<file path="src/rtl/alu_pipe.sv">
// alu_pipe: handshaked WIDTH-bit ALU with a registered result and {Z,N,C,V} status.
// LSL/ASR run iteratively, one bit per cycle, in a small IDLE/SHIFT FSM.
module alu_pipe #(
  parameter int WIDTH = 16
) (
  input  logic             clk,
  input  logic             rst,
  input  logic             in_valid,
  output logic             in_ready,
  input  logic [WIDTH-1:0] val_A,
  input  logic [WIDTH-1:0] val_B,
  input  logic [2:0]       ALU_op,
  output logic             out_valid,
  input  logic             out_ready,
  output logic [WIDTH-1:0] ALU_out,
  output logic [3:0]       flags
);
  localparam int SW = $clog2(WIDTH);

  localparam logic [2:0] OP_ADD  = 3'b000;
  localparam logic [2:0] OP_SUB  = 3'b001;
  localparam logic [2:0] OP_AND  = 3'b010;
  localparam logic [2:0] OP_NOTB = 3'b011;
  localparam logic [2:0] OP_OR   = 3'b100;
  localparam logic [2:0] OP_XOR  = 3'b101;
  localparam logic [2:0] OP_LSL  = 3'b110;
  localparam logic [2:0] OP_ASR  = 3'b111;

  typedef enum logic {
    IDLE  = 1'b0,
    SHIFT = 1'b1
  } state_t;

  state_t state, state_next;

  logic signed [WIDTH-1:0] work_p1;
  logic [SW-1:0]           count_p1;
  logic                    asr_p1;

  logic                    accept;
  logic                    is_shift;
  logic                    start_shift;
  logic [SW-1:0]           shamt;
  logic                    load;
  logic [WIDTH-1:0]        load_res;
  logic [3:0]              load_flags;
  logic signed [WIDTH-1:0] step_res;
  logic                    step_c;

  function automatic logic [3:0] pack_flags(input logic [WIDTH-1:0] r,
                                            input logic c,
                                            input logic v);
    return {(r == '0), r[WIDTH-1], c, v};
  endfunction

  // Returns {V, C, sum} for a + b + cin; V uses the operand/result sign rule.
  function automatic logic [WIDTH+1:0] add_full(input logic signed [WIDTH-1:0] a,
                                                input logic signed [WIDTH-1:0] b,
                                                input logic cin);
    logic [WIDTH:0] sum;
    logic           v;
    sum = {1'b0, a} + {1'b0, b} + {{WIDTH{1'b0}}, cin};
    v   = (a[WIDTH-1] == b[WIDTH-1]) && (sum[WIDTH-1] != a[WIDTH-1]);
    return {v, sum};
  endfunction

  // Single-cycle operations; shifts only reach here with a zero amount.
  function automatic logic [WIDTH+3:0] alu_eval(input logic [2:0]       op,
                                                input logic [WIDTH-1:0] a,
                                                input logic [WIDTH-1:0] b);
    logic [WIDTH+1:0] s;
    logic [WIDTH-1:0] r;
    logic             c;
    logic             v;
    s = '0;
    r = '0;
    c = 1'b0;
    v = 1'b0;
    case (op)
      OP_ADD: begin
        s = add_full(a, b, 1'b0);
        r = s[WIDTH-1:0];
        c = s[WIDTH];
        v = s[WIDTH+1];
      end
      OP_SUB: begin
        s = add_full(a, ~b, 1'b1);
        r = s[WIDTH-1:0];
        c = s[WIDTH];
        v = s[WIDTH+1];
      end
      OP_AND:  r = a & b;
      OP_NOTB: r = ~b;
      OP_OR:   r = a | b;
      OP_XOR:  r = a ^ b;
      default: r = a;
    endcase
    return {pack_flags(r, c, v), r};
  endfunction

  // One-bit shift; returns {bit shifted out, shifted value}.
  function automatic logic [WIDTH:0] shift_step(input logic signed [WIDTH-1:0] w,
                                                input logic asr);
    if (asr) begin
      return {w[0], w >>> 1};
    end
    return {w[WIDTH-1], w << 1};
  endfunction

  assign shamt       = val_B[SW-1:0];
  assign is_shift    = (ALU_op == OP_LSL) || (ALU_op == OP_ASR);
  assign in_ready    = (state == IDLE) && (!out_valid || out_ready);
  assign accept      = in_valid && in_ready;
  assign start_shift = accept && is_shift && (shamt != '0);

  assign {step_c, step_res} = shift_step(work_p1, asr_p1);

  always_comb begin
    state_next = state;
    load       = 1'b0;
    load_res   = '0;
    load_flags = '0;
    case (state)
      IDLE: begin
        if (start_shift) begin
          state_next = SHIFT;
        end else if (accept) begin
          load                   = 1'b1;
          {load_flags, load_res} = alu_eval(ALU_op, val_A, val_B);
        end
      end
      SHIFT: begin
        // Final step lands straight into the result register.
        if (count_p1 == SW'(1)) begin
          state_next = IDLE;
          load       = 1'b1;
          load_res   = step_res;
          load_flags = pack_flags(step_res, step_c, 1'b0);
        end
      end
    endcase
  end

  // Stage boundary: control state.
  always_ff @(posedge clk or posedge rst) begin
    if (rst) begin
      state     <= IDLE;
      out_valid <= 1'b0;
      count_p1  <= '0;
      asr_p1    <= 1'b0;
    end else begin
      state <= state_next;
      if (load) begin
        out_valid <= 1'b1;
      end else if (out_ready) begin
        out_valid <= 1'b0;
      end
      if (start_shift) begin
        count_p1 <= shamt;
        asr_p1   <= ALU_op[0];
      end else if (state == SHIFT) begin
        count_p1 <= count_p1 - SW'(1);
      end
    end
  end

  // Stage boundary: result, status and shift work register.
  always_ff @(posedge clk or posedge rst) begin
    if (rst) begin
      ALU_out <= '0;
      flags   <= '0;
      work_p1 <= '0;
    end else begin
      if (load) begin
        ALU_out <= load_res;
        flags   <= load_flags;
      end
      if (start_shift) begin
        work_p1 <= val_A;
      end else if (state == SHIFT) begin
        work_p1 <= step_res;
      end
    end
  end

endmodule

</file>
<file path="config.mk">
export PLATFORM = asap7
export DESIGN_NAME = alu_pipe
export DESIGN_NICKNAME = d
export VERILOG_FILES = /design/src/rtl/alu_pipe.sv
export SDC_FILE = /design/constraint.sdc
export NUM_CORES = 1
export LEC_CHECK = 0
export BUFFER_PORTS_ARGS = -buffer_cell BUFx2_ASAP7_75t_R
export CORE_ASPECT_RATIO = 0.9
export CORE_MARGIN = 2.5
export CORE_UTILIZATION = 40
export CORNER = WC
export CTS_BUF_LIST = BUFx8_ASAP7_75t_R
export CTS_CLUSTER_SIZE = 24
export DETAILED_ROUTE_END_ITERATION = 10
export HOLD_SLACK_MARGIN = 3.0
export SLEW_MARGIN = 20
export SYNTH_ARGS = -nofsm -noshare
export SYNTH_HDL_FRONTEND = slang
export SYNTH_SLANG_ARGS = --single-unit
</file>
<file path="constraint.sdc">
# times in ps, capacitances in fF
create_clock -name clk -period 1081 [get_ports clk]
set_input_delay 216.2 -clock clk [delete_from_list [all_inputs] [get_ports clk]]
set_output_delay 216.2 -clock clk [all_outputs]
set_load 0.5 [all_outputs]
</file>
Word-level counts from Yosys, hierarchy flattened:

Index checks and enable logic that the tools add are counted.

* register bits: 43
* input port bits: 39
* output and inout port bits: 22
* word-level logic and storage cells: 73

* add/subtract/negate cells: 4
* equal/unequal tests: 12
* muxes and demuxes: 30
* bitwise logic cells: 5
* reductions and logical operators: 15

Operator list (count)
* 16-bit 2-to-1 mux: 8
* 16-bit case mux with 6 select lines: 1
* 16-bit by 16-bit adder with 17-bit output: 2
* 17-bit 2-to-1 mux: 2
* 16-bit logical NOT: 2
* 16-bit case mux with 2 select lines: 1
* 4-bit 2-to-1 mux: 5
* 17-bit by 1-bit adder with 17-bit output, second input constant: 1
* 16-bit AND: 1
* 16-bit NOT: 1
* 16-bit OR: 1
* 16-bit bitwise XOR: 1
* 3-bit equality test, second input constant: 4
* 1-bit 2-to-1 mux: 8
* 1-bit case mux with 2 select lines: 4
* 4-bit case mux with 2 select lines: 1
* 3-bit by 2-bit equality test with 1-bit output, second input constant: 2
* 1-bit logical AND: 6
* 4-bit by 1-bit equality test with 1-bit output, second input constant: 1
* 2-bit nonzero test: 2
* 4-bit nonzero test: 1
* 4-bit by 1-bit subtractor with 4-bit output, second input constant: 1
* 3-bit by 1-bit equality test with 1-bit output, second input constant: 1
* 3-bit logical NOT: 1
* other kinds (5): 8

Depth between registers and ports, before layout:

Gate-level depths: netlist of run 1.

* word-level depth: 12
* gate-level depth with buffers: 14
* depth with buffers taken out: 14

Least setup slack after synthesis of run 1:

No wires, ideal clock.

* path type: input port to flip-flop
* start: in val_B[0]
* end: reg flags[3]
* library setup time: 34.8 ps
* arrival time: 783.6 ps
* data required time: 1046.2 ps
* path slack: 262.6 ps
* stages on the path: 14
* buffers on the path: 0
* path through: AND2x2 > FAx1 > INVx1 > FAx1 > INVx1 > MAJx2 > OA21x2 > AO21x1 > AO32x1 > OR3x1 > NAND2x1 > AND5x2 > AND5x1 > OA31x2

* cells in the longest elaborated chain, start to end: 11
* elaborated cells between the ends (all ways): 19
* classes of those cells: add/sub (3); mux (9); bitwise (4); reduce/logical (3)

RTL lines
* start: declaration: line 11 `input logic [WIDTH-1:0] val_B,`
* 16-bit NOT: line 87, 93
* 16-bit by 16-bit adder with 17-bit output: line 62 `sum = {1'b0, a} + {1'b0, b} + {{WIDTH{1'b0}}, cin};`
* 17-bit by 1-bit adder with 17-bit output: line 62
* 16-bit case mux with 6 select lines: line 79 `case (op)`
* 16-bit 2-to-1 mux: line 127 `end else if (accept) begin`
* 16-bit 2-to-1 mux: line 125 `if (start_shift) begin`
* 16-bit 2-to-1 mux: line 123 `case (state)`
* 16-bit logical NOT: line 53 `return {(r == '0), r[WIDTH-1], c, v};`
* 4-bit 2-to-1 mux: line 127
* 4-bit 2-to-1 mux: line 125
* 4-bit case mux with 2 select lines: line 123
* end signal: assignment: line 176 `flags <= load_flags;`
* end: declaration: line 16 `output logic [3:0] flags`

Several ways; a longest one is shown, not always the timed one. The select of a mux whose other input is x is not followed.
A chain may end at the register's enable or synchronous reset.

Worst setup path after layout of run 1:

* start: in val_A[0]
* end: reg flags[3]

* cells in the longest elaborated chain, start to end: 10
* elaborated cells between the ends (all ways): 14
* classes of those cells: add/sub (3); mux (7); bitwise (3); reduce/logical (1)

RTL lines
* start: declaration: line 10 `input logic [WIDTH-1:0] val_A,`
* 16-bit by 16-bit adder with 17-bit output: line 62
* 17-bit by 1-bit adder with 17-bit output: line 62
* 16-bit case mux with 6 select lines (*): line 79
* 16-bit 2-to-1 mux (*): line 127
* 16-bit 2-to-1 mux (*): line 125
* 16-bit 2-to-1 mux (*): line 123
* 16-bit logical NOT (*): line 53
* 4-bit 2-to-1 mux (*): line 127
* 4-bit 2-to-1 mux (*): line 125
* 4-bit case mux with 2 select lines (*): line 123

Mark *: on every way between the ends. The rest lies on a longest branch, timed or not. The select of a mux whose other input is x is not followed.

==> metrics.md, run 1 <==
| Metric | Value |
|---|---|
| Die Y | 18.5 microns |
| Critical Path RT | 1121 ps |
| Yosys synthesis warning count | 1 |
| Nets | approximately 780 |
| Synthesized area | about 80 sq um |
| Site Rows | 49 |
| Area delta synth->final | 7.43% |
| Max_cap viols | 0 |
| Largest net degree at the start of global routing | 29 |
| Initial Util | slightly above 40% |
| Die footprint | approximately 370 sq um |
| Worst-margin pin slew | approximately 230 ps |
| Final hold vios | 0 |
| Post-synth top area share | 19.8% |
| Clock Latency Late Sink | roughly 70 ps |
| Antenna cell count | 0 |
| Finish-stage setup viols | 0 |
| WL/cell | 2.67 microns |
| #FFs+latches synth | 42 |
| Hold path depth | 1 |
| Initial drt markers | between 200 and 250 |
| Port bufs | 60 |
| Count leader, synth | INVx1 |
| Post_cts resized | 0 |
| Avg Cell Area, Syn | between 0.1 and 0.15 sq um |
| Vias in the first global route | roughly 6,200 |
| IO Count | between 60 and 70 |
| Detailed Route WL | ~2200 microns |
| Clock sinks | between 40 and 50 |
| Total GRT Usage | 7.02% |
| Crit end category | register |
| TritonCTS Buffers | 5 |
| Async S/R FF share, synth | 100% |
| DRC | 0 |
| Setup TNS | 0 ps |
| P_leak | approximately 800 nW |
| Worst hold margin | 88.2 ps |
| Top_reg_cell synth | DFFASRHQNx1 |
| Library cells used by synthesis | 45 |
| Slew HR | about a quarter |
| Area of the core | around 200 sq um |
| Maximum vdd drop | about 1200 uV |
| Final min period | roughly 830 ps |
| Drt via density | 8.34 |
| Setup Buffers After CTS | 0 |
| Top cells by area, synth | DFFASRHQNx1, AO21x1, AND2x2 |
| Seq/Total Area, Yosys | 19.8% |
| Crit path kind | in -> reg |
| Crit Path Max Fanout | 8 |
| Clock skew | approximately 4.2 ps |
| Antenna Nets Post-Route | 0 |
| Fin crit share | around three quarters |
| Placer Congestion | slightly below 0.6 |
| Grt ovf | 0 |
| CTS Hold Bufs | 0 |
| Total Power | between 0.2 and 0.3 mW |
| Final HPWL DP | around 1700 microns |
| Startpoint types | primary input |
| Slew Viols, Final | 0 |
| PD cells | roughly 3000 nW/um^2 |
| Pre-Repair DR Iteration Count | 5 |
| Leading area contributor after synthesis | DFFASRHQNx1 |
| CTS clk-pin slew, worst paths | approximately 25 ps |
| Status | finished clean |
| First-pass GRT wire length | roughly 3400 microns |
| Worst R2R Path Depth | 8 |
| Fmax | 1.20 GHz |
| Cells after Synth | ~690 |
| Die X | roughly 20 microns |
| Data arrival, critical path | slightly below 900 ps |
| H-tree Lvls | 2 |
| Share of cells above drive strength 1 | a little under two fifths |
| Clock root cell | BUFx8 |
| DR vias | between 7,000 and 8,000 |
| Clk buf depth | 2 |
| Hold/Removal Path Class | reg -> reg |
| List of most frequent post-synthesis cells | INVx1, AO21x1, AND2x2 |
| RSZ-0062 raised after global routing | false |
| CTS tree | done |
-- registers in the layout, summed over array words and instances (netlist names) --
| signal | count |
|---|---|
| work_p1 | 16 |
| flags | 4 |
| state | 1 |
| asr_p1 | 1 |
| count_p1 | 4 |
| ALU_out | 15 |
| out_valid | 1 |
-- cells in the final DEF (no fill, tap or decap), types with 7 or more instances in the layout --
cell type | synthesis | layout
OA31x2 | 7 | 7
AND3x1 | 26 | 26
OA211x2 | 19 | 19
OR3x1 | 23 | 23
INVx1 | 78 | 78
XNOR2x2 | 14 | 14
OA22x2 | 11 | 11
NAND2x1 | 31 | 31
AND4x1 | 7 | 7
AO21x1 | 68 | 68
OR2x2 | 16 | 16
XOR2x2 | 13 | 13
AND2x2 | 49 | 49
OA21x2 | 32 | 32
AO221x1 | 25 | 25
MAJx2 | 25 | 25
OAI21x1 | 23 | 23
AO32x1 | 14 | 14
TIEHIx1 | 1 | 42
BUFx2 | 46 | 66
NOR2x1 | 41 | 41
DFFASRHQNx1 | 42 | 42
AO22x1 | 11 | 11
-- worst max-delay path, stage by stage --
cell	delay, ps
BUFx2	37
AND2x2	40
FAx1	33
INVx1	36
FAx1	53
INVx1	41
MAJx2	51
OA211x2	53
OR2x2	47
AO21x1	45
XNOR2x2	45
AOI221x1	30
AND2x2	38
AND5x1	61
OA31x2	42
-- final cells by class --
cell class	count	area, sq um
clock inverter	3	0.204
timing repair buffer	66	4.81
clock buffer	5	0.875
fill	1036	111
multi-input combinational	505	56.5
sequential	42	15.9
tap	98	2.86
inverter	79	3.48
tie	42	1.84
-- path summary, 6_finish.rpt --
check	start	to	slack [ps]
setup / recovery	val_A[0]	flags[3]$_DFFE_PP0P_	251
hold / removal	out_valid$_DFFE_PP0P_	out_valid$_DFFE_PP0P_	88
setup reg to reg	asr_p1$_DFFE_PP0P_	flags[3]$_DFFE_PP0P_	399
hold reg to reg	out_valid$_DFFE_PP0P_	out_valid$_DFFE_PP0P_	88
max in group asynchronous	rst	count_p1[3]$_DFFE_PP0P_	756
min in group asynchronous	rst	ALU_out[12]$_DFFE_PP0P_	169
-- layer usage --
| layer | up-vias | share of wire [%] | global-route usage (%) | wire length, microns |
|---|---|---|---|---|
| M4 | 66 | 12 | 2.24 | 275 |
| M3 | 554 | 45 | 13.3 | 1020 |
| M6 | 0 | 0 | 0 | 0 |
| M5 | 0 | 4.3 | 1.99 | 96 |
| M7 | - | 0 | 0 | 0 |
| M2 | 3869 | 38 | 16.6 | 854 |
| M1 | 2515 | - | - | - |
-- per-stage QoR --
| stage | utilization, % | cell area, sq um | worst slack, ps | std cells |
|---|---|---|---|---|
| 5_1_grt | 43.8 | 86.4 | 230 | 840 |
| 3_5_place_dp | 43.3 | 85.4 | 179 | 832 |
| 4_1_cts | 43.8 | 86.4 | 255 | 840 |
| 6_report | 43.8 | 86.4 | 251 | 840 |
| 2_1_floorplan | - | 82.3 | 263 | 726 |
| 3_3_place_gp | 43.3 | 85.4 | 190 | 832 |
-- power breakdown --
part	leakage, nW	internal, mW	switching [mW]
combinational	682	0.0764	0.0801
clock	19.3	0.0131	0.0128
sequential	97.1	0.0617	0.0153
total	799	0.151	0.108
-- cell families (layout without fill, tap and decap cells) --
family / count (synthesis) / after routing / synth area share [%]
buffers and inverters: 137 / 153 / 10.0
adders and majority gates: 28 / 28 / 4.84
DFF: 42 / 42 / 19.8
AOI/OAI and AO/OA: 240 / 240 / 36.1
and+or+nand+nor: 210 / 210 / 23.8
other: 1 / 42 / 0.0544
xor gates and xnor gates: 27 / 27 / 5.38
(Power assumes the default switching activity.)
==> run 2, diff against run 1 <==
clock period = 820 ps   (was 1081 ps; I/O delays follow)
==> metrics.md, run 2 (same netlist as run 1, synthesis figures left out) <==
| Metric | Value |
|---|---|
| WL/cell | ~2.6 microns |
| M2 WL | 853 microns |
| P_leak | around 820 nW |
| Detailed Route WL | 2220 microns |
| IO Count | slightly above 60 |
| Die footprint | ~370 sq um |
| Clock Latency Late Sink | 69 ps |
| Status | finished clean |
| Crit path kind | in -> reg |
| Max reg flops | 16 |
| CP peak stage delay | 62 ps |
| DR vias | approximately 7,000 |
| Vias in the first global route | between 6,000 and 7,000 |
| Commonest non-fill, non-tap cell in the layout | BUFx2 |
| CTS clk-pin slew, worst paths | about 24 ps |
| Maximum vdd drop | 1450 uV |
| DRC | 0 |
| Slew Viols, Final | 0 |
| Worst-margin pin slew | ~230 ps |
| Commonest non-fill, non-tap cells in the layout | BUFx2, INVx1, AO21x1 |
| Antenna Nets Post-Route | 0 |
| Slowest stage cell on the critical path | AND5x1 |
| Hold path depth | 1 |
| Initial drt markers | a little under 300 |
| Final min period | ~730 ps |
| CP top delay family | simple AND/OR/NAND/NOR gates |
| Final std cells w/o fill | 860 |
| Sequential Area | 15.9 sq um |
| Reg2Reg Setup Slack | about 260 ps |
| Placer Congestion | 0.572 |
| Setup Buffers After CTS | 0 |
| FILL cells | 1,062 |
| Initial Util | around two fifths |
| Hold Startpoint | out_valid$_DFFE_PP0P_ |
| Critical Path RT | roughly 860 ps |
| TritonCTS Buffers | 5 |
| Port bufs | 60 |
| Largest regs | work_p1 (16), ALU_out (15) |
| Clk buf depth | 2 |
| Fmax | between 1 and 1.5 GHz |
| Area delta synth->final | 9.39% |
| Area of the core | between 150 and 200 sq um |
| Clock sinks | 42 |
| Clock root cell | BUFx8 |
| R2R Path Start | state$_DFF_PP0_ |
| Antenna cell count | 0 |
| Share of cells above drive strength 1 | a little under 40% |
| RSZ-0062 raised after global routing | false |
| Finish-stage setup viols | 0 |
| Post_cts resized | 0 |
| Hold endpoint | out_valid$_DFFE_PP0P_ |
| Data arrival, critical path | approximately 780 ps |
| Slew HR | 29.6% |
| Crit-path cells | BUFx2 > AND2x2 > FAx1 > INVx1 > FAx1 > INVx1 > MAJx2 > OA211x2 > OR2x2 > AO21x1 > XNOR2x2 > AOI221x1 > AND2x2 > AND5x1 > OA31x2 |
| Clock skew | around 4.2 ps |
| Final HPWL DP | 1790 microns |
| Largest net degree at the start of global routing | 32 |
| Crit Path Max Fanout | 3 |
| Die X | between 15 and 20 microns |
| PD cells | 3910 nW/um^2 |
| Total GRT Usage | under 10% |
| Final hold vios | 0 |
| CP Buf/Inv Count | 3 |
| CTS Hold Bufs | 0 |
| Fin crit share | 89.6% |
| Nets | roughly 800 |
| Dpl cells | roughly 850 |
| Area of the multi-input gates | roughly 56 sq um |
| Startpoint types | primary input |
| Top Metal Used | M5 |
| Crit end category | register |
| Max_cap viols | 0 |
| Hold/Removal Path Class | reg -> reg |
| Site Rows | between 40 and 50 |
| WL M4 | approximately 260 microns |
| R2r endpoint | ALU_out[12]$_DFFE_PP0P_ |
| CTS tree | done |
| Worst R2R Path Depth | 5 |
| Die Y | roughly 18 microns |
| First-pass GRT wire length | approximately 3300 microns |
| Drt via density | 8.15 |
| Setup TNS | 0 ps |
| M3 wire len | around 1000 microns |
| H-tree Lvls | 2 |
| Grt ovf | 0 |
| Pre-Repair DR Iteration Count | 4 |
| Top reg by flops | work_p1 |
## run 2: worst max path at each step
stage	from	cells past startpoint	end
floorplan	val_B[0]	14	flags[3]$_DFFE_PP0P_
global placement	val_B[0]	15	flags[3]$_DFFE_PP0P_
detailed placement	val_A[0]	13	flags[3]$_DFFE_PP0P_
CTS	val_A[0]	13	flags[3]$_DFFE_PP0P_
global route	val_B[0]	15	flags[3]$_DFFE_PP0P_
finish	val_B[0]	15	flags[3]$_DFFE_PP0P_
## run 2: per-stage QoR
| step | utilization [%] | power, mW | area (sq um) | worst slack [ps] | hold slack (ps) |
|---|---|---|---|---|---|
| final | 44.6 | 0.344 | 88.0 | 85.1 | 89.1 |
| after global routing | 44.6 | 0.358 | 88.0 | 67.7 | 94.6 |
| after CTS | 44.6 | 0.344 | 88.0 | 89.5 | 89.9 |
| after detailed placement | 44.1 | 0.309 | 86.9 | 13.6 | 89.5 |
| after global placement | 44.1 | 0.307 | 86.9 | 17.5 | 88.1 |
| after floorplan | - | 0.271 | 82.3 | 53.8 | 84.3 |
## run 2: metal layers
layer / track usage (%) / vias to the layer above
M6: 0 / 0
M5: 1.46 / 0
M4: 2.09 / 44
M7: 0 / -
M3: 13.5 / 489
M2: 16.4 / 3918
M1: - / 2555
## run 2: power breakdown
part,internal [mW],switching [mW]
logic,0.102,0.109
registers,0.0813,0.0168
clock network,0.0173,0.0172
total,0.201,0.142
## run 2: final cells by class
| type | instances | share of cell area (%) |
|---|---|---|
| clock buffer | 5 | 0.994 |
| clock inverter | 3 | 0.232 |
| inverter | 79 | 3.96 |
| multi-input combinational | 505 | 64.1 |
| sequential | 42 | 18.1 |
| tap | 98 | 3.25 |
| tie | 42 | 2.09 |
| timing repair buffer | 86 | 7.26 |
## run 2: worst reg2reg max path, stage by stage (launching register included)
cell	delay [ps]
DFFASRHQNx1	93
BUFx2	82
OR5x1	171
NAND2x1	121
OA22x2	66
OAI21x1	19
==> run 3, diff against run 2 <==
ABC_AREA = 1   (was default)
MAX_ROUTING_LAYER = M5   (was default)
==> metrics.md, run 3 <==
| Metric | Value |
|---|---|
| FILL cells | between 1,000 and 1,500 |
| Startpoint types | primary input |
| TritonCTS Buffers | 5 |
| Worst R2R Path Depth | 6 |
| Commonest non-fill, non-tap cell in the layout | INVx1 |
| Leading area contributor after synthesis | DFFASRHQNx1 |
| Detailed Route WL | around 2300 microns |
| Yosys synthesis warning count | 1 |
| Crit end category | register |
| Initial drt markers | between 100 and 150 |
| Fmax | around 1.4 GHz |
| Cells after Synth | about 800 |
| Commonest non-fill, non-tap cells in the layout | INVx1, NOR2x1, NAND2x1 |
| CTS clk-pin slew, worst paths | approximately 23 ps |
| Crit-path cells | BUFx2 > AND2x2 > FAx1 > INVx1 > FAx1 > INVx1 > AOI21x1 > OAI21x1 > NAND2x1 > AND3x1 > OAI21x1 > NAND2x1 > NOR2x1 > NAND2x1 > NOR2x1 > NAND3x1 > NAND3x2 |
| Area of the core | between 200 and 250 sq um |
| Initial Util | between 40% and 50% |
| Fin crit share | ~85% |
| Nets | 914 |
| #FFs+latches synth | 42 |
| Slew Viols, Final | 0 |
| Placer Congestion | roughly 0.67 |
| Setup slack after layout | 122 ps |
| Largest net degree at the start of global routing | 24 |
| PD cells | roughly 3500 nW/um^2 |
| Final min period | 698 ps |
| Worst-margin pin slew | 215 ps |
| DR vias | 7,077 |
| Synthesized area | around 88 sq um |
| Post-synth top area share | between 10% and 20% |
| Clk buf depth | 2 |
| Clock root cell | BUFx8 |
| WL/cell | 2.37 microns |
| Port bufs | 60 |
| Grt ovf | 0 |
| Antenna Nets Post-Route | 0 |
| Die footprint | ~390 sq um |
| CP top delay family | simple AND/OR/NAND/NOR gates |
| Data arrival, critical path | ~760 ps |
| RSZ-0062 raised after global routing | false |
| Final HPWL DP | approximately 1900 microns |
| List of most frequent post-synthesis cells | INVx1, NOR2x1, NAND2x1 |
| Max_cap viols | 0 |
| Worst hold margin | a little over 80 ps |
| Place WS | between 40 and 50 ps |
| Flop pwr share | a little over a quarter |
| Die X | ~21 microns |
| Number of cells on the critical path | 17 |
| Post_cts resized | 0 |
| Seq/Total Area, Yosys | 18.0% |
| Count leader, synth | INVx1 |
| Crit Path Max Fanout | 7 |
| Critical Path RT | just under 900 ps |
| Async S/R FF share, synth | between 90% and 100% |
| Antenna cell count | 0 |
| Drt via density | around 7.3 |
| Total Power | around 0.34 mW |
| Clock power frac | 9.9% |
| Maximum vdd drop | 2430 uV |
| CTS tree | done |
| Switching power share of the total | ~45% |
| Combinational Power Share | between 60% and 70% |
| Die Y | roughly 19 microns |
| Finish-stage setup viols | 0 |
| Setup Buffers After CTS | 0 |
| P_leak | ~870 nW |
| Top_reg_cell synth | DFFASRHQNx1 |
| Hold/Removal Path Class | reg -> reg |
| Pre-Repair DR Iteration Count | 4 |
| Share of cells above drive strength 1 | 19.8% |
| Hold path depth | 1 |
| P_int | 0.184 mW |
| CP peak stage delay | between 60 and 70 ps |
| Library cells used by synthesis | 38 |
| Crit path kind | in -> reg |
| Vias in the first global route | 6,109 |
| Most used cell, CP | NAND2x1 |
| Final hold vios | 0 |
| Setup TNS | 0 ps |
| Switching pwr | roughly 0.15 mW |
| CP Buf/Inv Count | 3 |
| Site Rows | 51 |
| Total GRT Usage | roughly 9.0% |
| Top reg by flops | work_p1 |
| Slew HR | 33.0% |
| Clock Latency Late Sink | around 70 ps |
| Avg Cell Area, Syn | ~0.11 sq um |
| H-tree Lvls | 2 |
| Slowest stage cell on the critical path | FAx1 |
| Largest regs | work_p1 (16), ALU_out (15) |
| IO Count | 61 |
| CTS Hold Bufs | 0 |
| Status | finished clean |
| First-pass GRT wire length | ~3500 microns |
| Top cells by area, synth | DFFASRHQNx1, NOR2x1, OAI21x1 |
| DRC | 0 |
| Clock skew | about 3.6 ps |
| Clock sinks | 42 |
| Area delta synth->final | 8.08% |
| Max reg flops | 16 |
[run 3: cell count changes in the layout (fill, tap and decap cells not counted), sizes merged, moves of 13 or more]
| cell | change |
|---|---|
| AND3 | -14 |
| AO21 | -26 |
| AOI21 | +54 |
| BUF | -15 |
| INV | +53 |
| MAJ | -25 |
| NAND2 | +67 |
| NOR2 | +79 |
| OA21 | -30 |
| OA211 | -15 |
| OAI21 | +53 |
| OR2 | -13 |
| OR3 | -14 |
[run 3: path summary, 6_finish.rpt]
| kind | start | to | slack (ps) |
|---|---|---|---|
| setup / recovery | val_B[0] | flags[3]$_DFFE_PP0P_ | 122 |
| hold / removal | flags[0]$_DFFE_PP0P_ | flags[0]$_DFFE_PP0P_ | 82 |
| setup reg to reg | state$_DFF_PP0_ | flags[3]$_DFFE_PP0P_ | 286 |
| hold reg to reg | flags[0]$_DFFE_PP0P_ | flags[0]$_DFFE_PP0P_ | 82 |
| max in group asynchronous | rst | work_p1[12]$_DFFE_PP0P_ | 532 |
| min in group asynchronous | rst | count_p1[1]$_DFFE_PP0P_ | 130 |
[run 3: cell families (layout without fill, tap and decap cells)]
| group | count (synthesis) | in the layout | synth area share (%) |
|---|---|---|---|
| XOR/XNOR | 29 | 29 | 5.29 |
| flip-flops | 42 | 42 | 18.0 |
| AND/OR/NAND/NOR | 304 | 304 | 32.2 |
| buffers and inverters | 176 | 211 | 11.1 |
| AO/OA/AOI/OAI | 242 | 242 | 32.6 |
| adder cells (fa/ha/maj) | 3 | 3 | 0.694 |
| other | 1 | 42 | 0.0496 |
[run 3: metrics by stage]
stage | std cells | area, sq um | util, %
after floorplan | 838 | 90.0 | -
after global placement | 967 | 94.3 | 43.9
after detailed placement | 967 | 94.3 | 43.9
after CTS | 975 | 95.4 | 44.4
after global routing | 975 | 95.4 | 44.4
final | 975 | 95.4 | 44.4
[run 3: per-layer routing]
| layer | share of wire, % | routed length (microns) | vias to the layer above | global-route usage, % |
|---|---|---|---|---|
| M5 | 2.3 | 53 | 0 | 1.31 |
| M7 | 0 | 0 | - | - |
| M2 | 42 | 961 | 3910 | 17.3 |
| M3 | 46 | 1050 | 421 | 13.2 |
| M4 | 11 | 243 | 39 | 1.67 |
| M6 | 0 | 0 | 0 | - |
| M1 | - | - | 2707 | - |
[run 3: layout make-up]
| class | count | area (sq um) | share of cell area [%] |
|---|---|---|---|
| flip-flops and latches | 42 | 15.9 | 16.7 |
| inverters | 132 | 5.93 | 6.22 |
| clock buffers | 5 | 0.875 | 0.917 |
| repair buffers | 71 | 5.19 | 5.44 |
| tie cells | 42 | 1.84 | 1.93 |
| well taps | 102 | 2.97 | 3.12 |
| multi-input cells | 578 | 62.5 | 65.5 |
| clock inverters | 3 | 0.160 | 0.168 |
[run 3: power groups by stage]
| stage | registers, mW | clock network [mW] | logic, mW |
|---|---|---|---|
| floorplan | 0.0888 | 0 | 0.178 |
| global placement | 0.0914 | 0 | 0.211 |
| detailed placement | 0.0913 | 0 | 0.212 |
| CTS | 0.0905 | 0.0333 | 0.212 |
| global route | 0.0918 | 0.0349 | 0.224 |
| finish | 0.0904 | 0.0331 | 0.212 |
